**config.mk**
```make
export PLATFORM = ihp-sg13g2
export DESIGN_NAME = mips_pipe_ctrl
export DESIGN_NICKNAME = d
export VERILOG_FILES = /design/src/rtl/mips_pipe_ctrl.sv
export SDC_FILE = /design/constraint.sdc
export NUM_CORES = 1
export LEC_CHECK = 0
export BUFFER_PORTS_ARGS = -buffer_cell sg13g2_buf_4
export CORE_ASPECT_RATIO = 1.1
export CORE_UTILIZATION = 40
export CTS_CLUSTER_SIZE = 4
export DETAILED_ROUTE_END_ITERATION = 8
export PLACE_DENSITY = 0.7
export SLEW_MARGIN = 20
export SYNTH_ARGS = -nofsm -noshare
export SYNTH_HDL_FRONTEND = slang
export SYNTH_SLANG_ARGS = --single-unit
```
**constraint.sdc**
```tcl
create_clock -name clk -period 1.55 [get_ports clk]
set_clock_uncertainty 0.05 [all_clocks]
set_input_delay 0.2325 -clock clk [delete_from_list [all_inputs] [get_ports clk]]
set_output_delay 0.2325 -clock clk [all_outputs]
set_load 0.02 [all_outputs]
```
**src/rtl/mips_pipe_ctrl.sv**
```systemverilog
`timescale 1ns/1ps
// mips_pipe_ctrl
// Control and hazard unit for a five-stage MIPS pipeline. Decodes the
// instruction in D, carries the control bits through registered E/M/W stages
// and produces forwarding selects, load-use/branch interlocks and the E-stage
// bubble (FlushE).
//
// Parameters
//   AW      register-address width
//   FWD_EN  1: forwarding with minimal stalls; 0: no forwarding, stall on RAW
//
// Ports
//   clk, rst                 clock, asynchronous active-high reset
//   OpD, FunctD, EqualD      D-stage opcode, funct, rs==rt compare result
//   RsD, RtD, RsE, RtE       source register numbers in D and E
//   WriteRegE/M/W            destination register numbers in E, M, W
//   PCSrcD                   take branch target
//   StallD, FlushE           hold F/D, clear ID/EX
//   ForwardAD, ForwardBD     D-compare operands from ALUOut of M
//   ForwardAE, ForwardBE     E operand selects (00 RF, 01 W result, 10 M ALUOut)
//   RegDstE, ALUSrcE, ALUControlE, MemWriteM, RegWriteW, MemtoRegW
//                            registered control bits for the datapath
module mips_pipe_ctrl #(
    parameter int AW     = 5,
    parameter bit FWD_EN = 1'b1
) (
    input  logic          clk,
    input  logic          rst,
    input  logic [5:0]    OpD,
    input  logic [5:0]    FunctD,
    input  logic          EqualD,
    input  logic [AW-1:0] RsD,
    input  logic [AW-1:0] RtD,
    input  logic [AW-1:0] RsE,
    input  logic [AW-1:0] RtE,
    input  logic [AW-1:0] WriteRegE,
    input  logic [AW-1:0] WriteRegM,
    input  logic [AW-1:0] WriteRegW,
    output logic          PCSrcD,
    output logic          StallD,
    output logic          FlushE,
    output logic          ForwardAD,
    output logic          ForwardBD,
    output logic [1:0]    ForwardAE,
    output logic [1:0]    ForwardBE,
    output logic          RegDstE,
    output logic          ALUSrcE,
    output logic [2:0]    ALUControlE,
    output logic          MemWriteM,
    output logic          RegWriteW,
    output logic          MemtoRegW
);

    localparam logic [5:0] OP_RTYPE = 6'b000000;
    localparam logic [5:0] OP_LW    = 6'b100011;
    localparam logic [5:0] OP_SW    = 6'b101011;
    localparam logic [5:0] OP_ADDI  = 6'b001000;
    localparam logic [5:0] OP_BEQ   = 6'b000100;
    localparam logic [5:0] OP_BNE   = 6'b000101;

    localparam logic [5:0] FN_ADD = 6'b100000;
    localparam logic [5:0] FN_SUB = 6'b100010;
    localparam logic [5:0] FN_AND = 6'b100100;
    localparam logic [5:0] FN_OR  = 6'b100101;
    localparam logic [5:0] FN_SLT = 6'b101010;

    localparam logic [2:0] ALU_ADD = 3'b010;
    localparam logic [2:0] ALU_SUB = 3'b110;
    localparam logic [2:0] ALU_AND = 3'b000;
    localparam logic [2:0] ALU_OR  = 3'b001;
    localparam logic [2:0] ALU_SLT = 3'b111;

    // D-stage decode
    logic       reg_write_d, mem_to_reg_d, mem_write_d;
    logic       alu_src_d, reg_dst_d, beq_d, bne_d;
    logic [2:0] alu_ctrl_d;

    always_comb begin
        reg_write_d  = 1'b0;
        mem_to_reg_d = 1'b0;
        mem_write_d  = 1'b0;
        alu_src_d    = 1'b0;
        reg_dst_d    = 1'b0;
        beq_d        = 1'b0;
        bne_d        = 1'b0;
        alu_ctrl_d   = 3'b000;
        case (OpD)
            OP_RTYPE: begin
                // unknown funct (including nop) leaves every bit cleared
                case (FunctD)
                    FN_ADD: begin reg_write_d = 1'b1; reg_dst_d = 1'b1; alu_ctrl_d = ALU_ADD; end
                    FN_SUB: begin reg_write_d = 1'b1; reg_dst_d = 1'b1; alu_ctrl_d = ALU_SUB; end
                    FN_AND: begin reg_write_d = 1'b1; reg_dst_d = 1'b1; alu_ctrl_d = ALU_AND; end
                    FN_OR:  begin reg_write_d = 1'b1; reg_dst_d = 1'b1; alu_ctrl_d = ALU_OR;  end
                    FN_SLT: begin reg_write_d = 1'b1; reg_dst_d = 1'b1; alu_ctrl_d = ALU_SLT; end
                    default: ;
                endcase
            end
            OP_LW: begin
                reg_write_d  = 1'b1;
                mem_to_reg_d = 1'b1;
                alu_src_d    = 1'b1;
                alu_ctrl_d   = ALU_ADD;
            end
            OP_SW: begin
                mem_write_d = 1'b1;
                alu_src_d   = 1'b1;
                alu_ctrl_d  = ALU_ADD;
            end
            OP_ADDI: begin
                reg_write_d = 1'b1;
                alu_src_d   = 1'b1;
                alu_ctrl_d  = ALU_ADD;
            end
            OP_BEQ: beq_d = 1'b1;
            OP_BNE: bne_d = 1'b1;
            default: ;
        endcase
    end

    // Stage registers
    logic       reg_write_e, mem_to_reg_e, mem_write_e, alu_src_e, reg_dst_e;
    logic [2:0] alu_ctrl_e;
    logic       reg_write_m, mem_to_reg_m, mem_write_m;
    logic       reg_write_w, mem_to_reg_w;

    always_ff @(posedge clk or posedge rst) begin
        if (rst) begin
            reg_write_e  <= 1'b0;
            mem_to_reg_e <= 1'b0;
            mem_write_e  <= 1'b0;
            alu_src_e    <= 1'b0;
            reg_dst_e    <= 1'b0;
            alu_ctrl_e   <= 3'b000;
            reg_write_m  <= 1'b0;
            mem_to_reg_m <= 1'b0;
            mem_write_m  <= 1'b0;
            reg_write_w  <= 1'b0;
            mem_to_reg_w <= 1'b0;
        end else begin
            if (FlushE) begin
                reg_write_e  <= 1'b0;
                mem_to_reg_e <= 1'b0;
                mem_write_e  <= 1'b0;
                alu_src_e    <= 1'b0;
                reg_dst_e    <= 1'b0;
                alu_ctrl_e   <= 3'b000;
            end else begin
                reg_write_e  <= reg_write_d;
                mem_to_reg_e <= mem_to_reg_d;
                mem_write_e  <= mem_write_d;
                alu_src_e    <= alu_src_d;
                reg_dst_e    <= reg_dst_d;
                alu_ctrl_e   <= alu_ctrl_d;
            end
            reg_write_m  <= reg_write_e;
            mem_to_reg_m <= mem_to_reg_e;
            mem_write_m  <= mem_write_e;
            reg_write_w  <= reg_write_m;
            mem_to_reg_w <= mem_to_reg_m;
        end
    end

    // Forwarding: M has priority over W since it holds the newer value.
    logic [1:0] fwd_ae, fwd_be;
    logic       fwd_ad, fwd_bd;

    always_comb begin
        fwd_ae = 2'b00;
        if (RsE != '0 && RsE == WriteRegM && reg_write_m)
            fwd_ae = 2'b10;
        else if (RsE != '0 && RsE == WriteRegW && reg_write_w)
            fwd_ae = 2'b01;
        fwd_be = 2'b00;
        if (RtE != '0 && RtE == WriteRegM && reg_write_m)
            fwd_be = 2'b10;
        else if (RtE != '0 && RtE == WriteRegW && reg_write_w)
            fwd_be = 2'b01;
    end

    assign fwd_ad = (RsD != '0) && (RsD == WriteRegM) && reg_write_m;
    assign fwd_bd = (RtD != '0) && (RtD == WriteRegM) && reg_write_m;

    // Interlocks with forwarding
    logic branch_d, lw_stall, branch_stall, stall_fwd;

    assign branch_d     = beq_d | bne_d;
    assign lw_stall     = mem_to_reg_e && (RtE == RsD || RtE == RtD);
    assign branch_stall = branch_d &&
                          ((reg_write_e  && (WriteRegE == RsD || WriteRegE == RtD)) ||
                           (mem_to_reg_m && (WriteRegM == RsD || WriteRegM == RtD)));
    assign stall_fwd    = lw_stall | branch_stall;

    // Interlocks without forwarding: wait until the producer has left W.
    logic hit_e, hit_m, hit_w, stall_nofwd;

    assign hit_e = reg_write_e && (WriteRegE != '0) && (WriteRegE == RsD || WriteRegE == RtD);
    assign hit_m = reg_write_m && (WriteRegM != '0) && (WriteRegM == RsD || WriteRegM == RtD);
    assign hit_w = reg_write_w && (WriteRegW != '0) && (WriteRegW == RsD || WriteRegW == RtD);
    assign stall_nofwd = hit_e | hit_m | hit_w;

    assign StallD    = FWD_EN ? stall_fwd : stall_nofwd;
    assign FlushE    = StallD;
    assign ForwardAE = FWD_EN ? fwd_ae : 2'b00;
    assign ForwardBE = FWD_EN ? fwd_be : 2'b00;
    assign ForwardAD = FWD_EN ? fwd_ad : 1'b0;
    assign ForwardBD = FWD_EN ? fwd_bd : 1'b0;

    // A stalled branch is re-evaluated once its operands are ready.
    assign PCSrcD = ~StallD & ((beq_d & EqualD) | (bne_d & ~EqualD));

    assign RegDstE     = reg_dst_e;
    assign ALUSrcE     = alu_src_e;
    assign ALUControlE = alu_ctrl_e;
    assign MemWriteM   = mem_write_m;
    assign RegWriteW   = reg_write_w;
    assign MemtoRegW   = mem_to_reg_w;

endmodule

```
==> impl_metrics.json, run 1 <==
{
  "p_leak_nw": 133,
  "critical_path_class": "input port to output port",
  "drtAntennaViolNets": 0,
  "max_freq_mhz": 752,
  "reg2reg_slack_ps": 770,
  "grt_pass1_vias": 1272,
  "antenna_found_initial": 0,
  "dr.pass1.iters": 4,
  "crit_path_end": "StallD",
  "p_per_area_nw_per_um2": 258,
  "ys_top_cells_by_count": "xor2_1 (29), xnor2_1 (22), dfrbpq_1 (13), nor4_1 (13), nor3_1 (9)",
  "grt-ovfl-total": 0,
  "ys_seq_elements": 13,
  "drc": 0,
  "cts-resized-gates": 0,
  "status": "complete, no violations",
  "slew-limit-headroom_pct": 91.2,
  "rsz0062_at_grt": "false",
  "netlist_instances": 138,
  "netlist_area_um2": 2070,
  "fillCellCount": 277,
  "clk_pin_slew_ps": 40,
  "slew_viol_final": 0,
  "yosysMostFrequentCell": "xor2_1",
  "multiInputGateArea_um2": 1410,
  "wire_per_inst_um": 26.1,
  "grt_max_degree": 9,
  "yosysTopAreaCell": "dfrbpq_1",
  "worst_setup_path_end_kind": "output port",
  "fp.dieArea_um2": 11400,
  "syn_area_per_cell_um2": 15.0,
  "pin_count": 67,
  "tightest_slew_ps": 220,
  "fin_tns_setup_ps": 0,
  "clk_latency_ps": 170,
  "setup_violations": 0,
  "ys.flop_type": "dfrbpq_1",
  "rr_worst_depth": 4,
  "wirelength_um": 5460,
  "io_buffers": 66,
  "cts_tree": "done",
  "critPathLaunch": "RtD[0]",
  "max_cap_viol_count": 0,
  "drt_iter0_markers": 48,
  "syn_to_final_growth_pct": 48.9,
  "placement_rows": 19,
  "seq_area_um2": 637,
  "final_net_count": 260,
  "die_h_um": 110,
  "grt_first_pass_wirelength_um": 8620,
  "post-cts-setup-buffers": 0,
  "fin_crit_sh_pct": 85.8,
  "numCtsBuffers": 3,
  "synth_seq_area_share_pct": 30.7,
  "r2r_end": "RegDstE$_DFF_PP0_",
  "htreeDepth": 1,
  "initial_core_util_pct": 42.3,
  "whs_ps": 146,
  "hold_path_class": "flip-flop to flip-flop",
  "die_w_um": 104,
  "min-delay-start": "mem_write_e$_DFF_PP0_",
  "vias": 1165,
  "cp-start-kind": "input port",
  "layout-drive-gt1-share_pct": 33.5,
  "cts_buffer_depth": 2,
  "viasPerCell": 5.57,
  "synth_top_area_share_pct": 30.7,
  "grt.total_usage_pct": 6.79,
  "synthTopCellsByArea": "dfrbpq_1 (31%), xor2_1 (20%), xnor2_1 (15%), nor4_1 (6.8%), nor3_1 (3.9%)",
  "preCtsSetupSlack_ps": 213,
  "clock-sinks": 13,
  "synthesis.nets": 188,
  "yosysUniqueCellTypes": 20,
  "place_hpwl_um": 4850,
  "cts-hold-fix-buffers": 0,
  "irDropWorstVdd_v": 0.00600,
  "cts-root-buf": "buf_4",
  "gp_congestion": 0.516,
  "hold_viol_final": 0,
  "drv_fanout": 0,
  "critPathRequiredTime_ps": 1270,
  "r2r-start": "mem_to_reg_e$_DFF_PP0_",
  "yosysWarnings": 1,
  "crit_fanout": 4,
  "taps": 0,
  "period_minus_slack_ps": 1330,
  "arrival_ps": 1050,
  "fin_ws_ps": 220,
  "core_um2": 4900,
  "antenna_cells": 0
}
stage by stage:
stage,std cells,util [%],power (W),instance area (µm²)
2_1_floorplan,138,-,0.000547,2070
5_1_grt,209,63.0,0.000831,3090
4_1_cts,209,63.0,0.000802,3090
6_report,209,63.0,0.000796,3090
3_3_place_gp,205,62.0,0.000660,3040
3_5_place_dp,205,62.0,0.000665,3040
metal layers:
metal   vias to the layer above  wire length (µm)  global-route usage, %
Metal1                      635                 -                      -
Metal2                      516              3300                   19.4
Metal3                       14              2110                   9.15
Metal4                        0                55                      0
Metal5                        -                 0                      0
kinds of logic (layout without fill, tap and decap cells):
family / after synthesis / count (layout) / synth area share, %
buffers and inverters: 5 / 76 / 1.40
AOI/OAI and AO/OA: 8 / 8 / 3.94
muxes: 1 / 1 / 0.876
xor gates and xnor gates: 51 / 51 / 35.7
and+or+nand+nor: 60 / 60 / 27.3
DFF: 13 / 13 / 30.7
sequential cells by signal (all words and copies together), names as in the netlist:
name          cells
mem_to_reg_m      1
RegDstE           1
reg_write_m       1
RegWriteW         1
MemtoRegW         1
MemWriteM         1
reg_write_e       1
ALUControlE       3
ALUSrcE           1
mem_write_e       1
mem_to_reg_e      1
worst min path at each step:
stage,endpoint,slack (ps),depth (start not counted)
after floorplan,MemWriteM$_DFF_PP0_,130,0
after global placement,MemWriteM$_DFF_PP0_,140,0
after detailed placement,MemWriteM$_DFF_PP0_,130,0
after CTS,MemWriteM$_DFF_PP0_,150,0
after global routing,MemWriteM$_DFF_PP0_,150,0
final,MemWriteM$_DFF_PP0_,150,0
report_power, final:
part / internal, W / switching (W) / total, W
logic: 0.000116 / 0.0000858 / 0.000202
clock network: 0.0000731 / 0.0000618 / 0.000135
registers: 0.000457 / 0.00000141 / 0.000459
total: 0.000647 / 0.000149 / 0.000796
cell type report:
cell class	count	area share (%)
flip-flops and latches	13	20.6
clock inverters	1	0.176
multi-input cells	120	45.6
repair buffers	68	31.5
clock buffers	3	1.41
inverters	4	0.705
worst max-delay path, cell delays in order:
cell     delay, ps
buf_4           70
xor2_1         100
nor4_1         190
nand3_1        120
nand4_1         70
a21o_1         140
buf_4          120
placed cells by master, fill, tap and decap left out:
cell type  instances
xor2_1            29
buf_4             69
nand2_1            7
nand3_1            7
buf_1              2
a21oi_2            1
nor2b_1            4
mux2_1             1
nor2_1             6
a21oi_1            5
inv_1              5
and2_1             1
dfrbpq_1          13
o21ai_1            1
a21o_1             1
nor3_1             9
and4_1             2
xnor2_1           22
nor4_1            13
nand4_1            6
nand2b_1           5
(Power assumes the default switching activity.)
==> inputs of run 2 (changes only) <==
Settings changed: ABC_AREA set to 1, CORE_MARGIN set to 22, PLACE_DENSITY 0.7 to 0.68.
==> run 2 against run 1 <==
Net effect:
- register-to-register slack improved by 60 ps
- final cell count is 31% higher
- critical path type unchanged
- via count is 19% higher
- fmax shrank 3.6%
==> impl_metrics.json, run 2 <==
{
  "status": "complete, no violations",
  "synth_seq_area_share_pct": 26.6,
  "seq_area_um2": 637,
  "irDropWorstVdd_v": 0.000871,
  "vias": 1381,
  "largest_reg_flops": 3,
  "numCtsBuffers": 3,
  "critPathRequiredTime_ps": 1270,
  "p_per_area_nw_per_um2": 238,
  "p_leak_nw": 171,
  "gp_congestion": 0.532,
  "min-delay-start": "mem_write_e$_DFF_PP0_",
  "fin_cells": 273,
  "ys_seq_elements": 13,
  "max_freq_mhz": 725,
  "drtAntennaViolNets": 0,
  "ys.flop_type": "dfrbpq_1",
  "yosysUniqueCellTypes": 22,
  "rsz0062_at_grt": "false",
  "cp-start-kind": "input port",
  "grt_max_degree": 9,
  "place_hpwl_um": 5320,
  "fin_tns_setup_ps": 0,
  "slew_viol_final": 0,
  "reg2reg_slack_ps": 830,
  "dp.cells": 269,
  "cts-hold-fix-buffers": 0,
  "fillCellCount": 353,
  "slowest_delay_ps": 130,
  "clk_latency_ps": 170,
  "hold_path_class": "flip-flop to flip-flop",
  "preCtsSetupSlack_ps": 161,
  "yosysTopAreaCell": "dfrbpq_1",
  "ys_top_cells_by_count": "nand2_1 (35), inv_1 (26), nor2_1 (22), xnor2_1 (16), dfrbpq_1 (13)",
  "slew-limit-headroom_pct": 90.5,
  "antenna_cells": 0,
  "final_net_count": 324,
  "drv_fanout": 0,
  "clock-sinks": 13,
  "grt-ovfl-total": 0,
  "yosysMostFrequentCell": "nand2_1",
  "layout-drive-gt1-share_pct": 33.3,
  "r2r-start": "mem_to_reg_m$_DFF_PP0_",
  "netlist_area_um2": 2390,
  "die_h_um": 125,
  "antenna_found_initial": 0,
  "tightest_slew_ps": 238,
  "synthesis.nets": 253,
  "htreeDepth": 1,
  "place_area_um2": 3350,
  "final_common_cell": "buf_4",
  "synthTopCellsByArea": "dfrbpq_1 (27%), nand2_1 (11%), xnor2_1 (9.7%), xor2_1 (7.3%), nor2_1 (6.7%)",
  "critical_path_class": "input port to output port",
  "max_cap_viol_count": 0,
  "viasPerCell": 5.06,
  "netlist_instances": 203,
  "die_w_um": 118,
  "cts_tree": "done",
  "hold_viol_final": 0,
  "drt_iter0_markers": 39,
  "grt_first_pass_wirelength_um": 9570,
  "critPathLaunch": "RsD[1]",
  "fin_crit_sh_pct": 89.0,
  "clk_pin_slew_ps": 50,
  "yosysWarnings": 1,
  "cts-root-buf": "buf_4",
  "grt.total_usage_pct": 5.74,
  "drc": 0,
  "critPathSlowestCell": "buf_4",
  "cp_cell_sequence": "buf_4, inv_2, nor2_1, nor2_1, nor2b_1, nand2_1, nand2_1, nand2_2, nand2_1, nand2_2, nand2_2, nor3_1, buf_4",
  "final_core_util_pct": 58.3,
  "wire_per_inst_um": 22.2,
  "io_buffers": 66,
  "wirelength_um": 6050,
  "synth_top_area_share_pct": 26.6,
  "r2r_end": "mem_to_reg_e$_DFF_PP0_",
  "rr_worst_depth": 5,
  "cts-resized-gates": 0,
  "pin_count": 67,
  "fp.dieArea_um2": 14700,
  "syn_area_per_cell_um2": 11.8,
  "setup_violations": 0,
  "arrival_ps": 1100,
  "placement_rows": 21,
  "fin_area_um2": 3400,
  "worstHoldPathCells": 0,
  "post-cts-setup-buffers": 0,
  "cts_buffer_depth": 2,
  "multiInputGateArea_um2": 1560,
  "core_um2": 5830,
  "taps": 0,
  "dr.pass1.iters": 4,
  "worst_setup_path_end_kind": "output port",
  "crit_fanout": 6,
  "grt_pass1_vias": 1520,
  "period_minus_slack_ps": 1380,
  "min_to": "MemWriteM$_DFF_PP0_",
  "fin_ws_ps": 170,
  "mostFrequentLayoutCells": "buf_4 (69), nand2_1 (35), inv_1 (27), nor2_1 (22), xnor2_1 (16)",
  "initial_core_util_pct": 41.1,
  "syn_to_final_growth_pct": 42.1
}
run 2: cell types whose count changed after synthesis, sizes merged, moves of 6 or more:
cell / delta
nor2: +16
o21ai: +7
nand2: +38
xor2: -17
xnor2: -6
nor4: -7
inv: +28
run 2: worst max-delay path, delay by kind of cell:
| kind | cells | cell delay [ps] |
|---|---|---|
| and+or+nand+nor | 10 | 630 |
| buffers and inverters | 3 | 240 |
run 2: cells by family (layout without fill, tap and decap cells):
family                    count (synthesis)  in the layout  share of synthesized area [%]
DFF                                      13             13                           26.6
and+or+nand+nor                         112            112                           41.3
xor gates and xnor gates                 28             28                           17.0
buffers and inverters                    33            103                           8.04
AOI/OAI and AO/OA                        17             17                           7.04
run 2: worst max-delay path by stage:
stage	to	slack, ps	cells past startpoint
final	PCSrcD	170	13
after global routing	PCSrcD	40	13
after CTS	PCSrcD	160	13
after detailed placement	PCSrcD	160	13
after global placement	PCSrcD	190	12
after floorplan	ForwardBE[0]	270	5
run 2: metrics by stage:
step	hold slack, ps	total power, W
CTS	149	0.000815
global placement	135	0.000673
floorplan	134	0.000557
detailed placement	135	0.000675
global route	155	0.000845
finish	148	0.000809
run 2: where the power goes:
group          internal (W)  switching (W)
logic              0.000114      0.0000968
clock network     0.0000732      0.0000665
registers          0.000457     0.00000125
total              0.000644       0.000165
run 2: area by class of cell:
class	instances	area share, %
clock buffer	3	1.28
multi-input combinational	157	46.0
clock inverter	1	0.160
inverter	32	5.44
sequential	13	18.7
timing repair buffer	67	28.4
run 2: per-layer routing:
layer	wire [µm]	vias up	track usage (%)	share of wire, %
Metal5	0	-	0	0
Metal4	34	0	0	0.56
Metal3	2560	10	8.67	42
Metal2	3450	568	15.1	57
Metal1	-	803	-	-
==> inputs of run 3 (changes only) <==
Settings changed: CTS_BUF_LIST set to sg13g2_buf_2 sg13g2_buf_4 sg13g2_buf_8.
Clock period 1.55 ns to 1.41 ns, I/O delays scaled along.
==> run 3 against run 2 <==
Net effect:
- first-iteration DRC count grew 31%
- critical path depth shrank 1
- non-clock buffer count grew 1
- routed wire length shrank 1.6%
- final area grew 0.75%
- power grew 9.4%
- setup slack lost 77 ps
- via count shrank 0.65%
==> impl_metrics.json, run 3 (synthesis results as in run 2) <==
{
  "cts-hold-fix-buffers": 0,
  "arrival_ps": 1060,
  "irDropWorstVdd_v": 0.00103,
  "taps": 0,
  "crit_fanout": 5,
  "critPathRequiredTime_ps": 1150,
  "slew-limit-headroom_pct": 92.1,
  "p_clk_share_pct": 16.9,
  "die_h_um": 125,
  "fin_crit_sh_pct": 93.4,
  "placement_rows": 21,
  "drtAntennaViolNets": 0,
  "grt_max_degree": 9,
  "p_comb_share_pct": 26.1,
  "cp_cell_sequence": "buf_4, inv_2, o21ai_1, nor2_1, nand2_2, nand2_2, nand2_2, nand2_1, nand2_2, nand2_2, nor3_2, buf_4",
  "tightest_slew_ps": 197,
  "critPathSlowestCell": "buf_4",
  "clk_latency_ps": 170,
  "final_common_cell": "buf_4",
  "clock-sinks": 13,
  "grt_pass1_vias": 1528,
  "mostFrequentLayoutCells": "buf_4 (69), nand2_1 (35), inv_1 (27), nor2_1 (22), xnor2_1 (16)",
  "intPower_w": 0.000708,
  "p_leak_nw": 169,
  "antenna_found_initial": 0,
  "antenna_cells": 0,
  "fin_area_um2": 3430,
  "cts-root-buf": "buf_4",
  "grt.total_usage_pct": 5.69,
  "wirelength_um": 5950,
  "p_per_area_nw_per_um2": 258,
  "die_w_um": 118,
  "clk_pin_slew_ps": 40,
  "place_hpwl_um": 5260,
  "vias": 1372,
  "worst_setup_path_end_kind": "output port",
  "wire_per_inst_um": 21.7,
  "htreeDepth": 1,
  "switchingPower_w": 0.000176,
  "numCtsBuffers": 3,
  "cpMostUsedCell": "nand2_2",
  "place_area_um2": 3350,
  "p_seq_share_pct": 57.0,
  "largest_reg_flops": 3,
  "swShare_pct": 19.9,
  "syn_to_final_growth_pct": 43.1,
  "drt_iter0_markers": 51,
  "slew_viol_final": 0,
  "io_buffers": 66,
  "core_um2": 5830,
  "hold_viol_final": 0,
  "cts_buffer_depth": 2,
  "slowest_delay_ps": 120,
  "critical_path_class": "input port to output port",
  "drv_fanout": 0,
  "rsz0062_at_grt": "true",
  "layout-drive-gt1-share_pct": 33.9,
  "cp-start-kind": "input port",
  "grt-ovfl-total": 0,
  "viasPerCell": 5.01,
  "gp_congestion": 0.529,
  "hold_path_class": "flip-flop to flip-flop",
  "cts_tree": "done",
  "pin_count": 67,
  "setup_violations": 0,
  "fp.dieArea_um2": 14700,
  "max_freq_mhz": 760,
  "status": "complete, no violations",
  "initial_core_util_pct": 41.1,
  "period_minus_slack_ps": 1320,
  "max_cap_viol_count": 0,
  "final_net_count": 325,
  "dr.pass1.iters": 4,
  "fin_tns_setup_ps": 0,
  "drc": 0,
  "grt_first_pass_wirelength_um": 9460
}
-- run 3: cell count changes in the layout (fill, tap and decap cells not counted), sizes merged --
cell,change
buf,+1
-- run 3: what timing repair did --
action	in CTS	in global routing
gates resized for setup	0	2
setup buffers	0	1
endpoints found under the setup margin	0	3
-- run 3: worst paths after layout --
path | end | slack [ps] | cells past startpoint | start
hold / removal | MemWriteM$_DFF_PP0_ | 150 | 0 | mem_write_e$_DFF_PP0_
max in group asynchronous | ALUControlE[1]$_DFF_PP0_ | 740 | 3 | rst
min in group asynchronous | ALUSrcE$_DFF_PP0_ | 350 | 2 | rst
setup reg to reg | ALUControlE[2]$_DFF_PP0_ | 650 | 6 | mem_to_reg_m$_DFF_PP0_
hold reg to reg | MemWriteM$_DFF_PP0_ | 150 | 0 | mem_write_e$_DFF_PP0_
setup / recovery | PCSrcD | 90 | 12 | WriteRegM[1]
-- run 3: power by group through the flow --
stage	clock, W	combinational [W]	sequential [W]
6_report	0.000150	0.000231	0.000504
3_5_place_dp	0	0.000230	0.000511
3_3_place_gp	0	0.000229	0.000511
2_1_floorplan	0	0.000100	0.000512
4_1_cts	0.000156	0.000231	0.000504
5_1_grt	0.000164	0.000255	0.000504
-- run 3: per-stage QoR --
stage          cells  worst slack, ps  util [%]  hold slack, ps  total power [W]
4_1_cts          273             43.7      58.3             147         0.000891
2_1_floorplan    203              172         -             134         0.000612
6_report         274             93.4      58.8             146         0.000885
3_3_place_gp     269             91.3      57.5             135         0.000740
3_5_place_dp     269             46.7      57.5             134         0.000741
5_1_grt          274            -27.2      58.8             151         0.000923
-- run 3: metal layers --
layer	vias up	global-route usage [%]	routed length [µm]
Metal4	0	0	76
Metal3	20	8.42	2500
Metal5	-	0	0
Metal1	800	-	-
Metal2	552	15.2	3370
-- run 3: area by class of cell --
type                            instances  area, µm²
Sequential cell                        13        637
Fill cell                             354       2400
Clock buffer                            3       43.5
Clock inverter                          1       5.44
Timing Repair Buffer                   68        973
Multi-Input combinational cell        157       1580
Inverter                               32        185
-- run 3: critical path, delay by kind of cell --
kind / cells / cell delay (ps)
and+or+nand+nor: 8 / 500
buffers and inverters: 3 / 240
AOI/OAI and AO/OA: 1 / 110
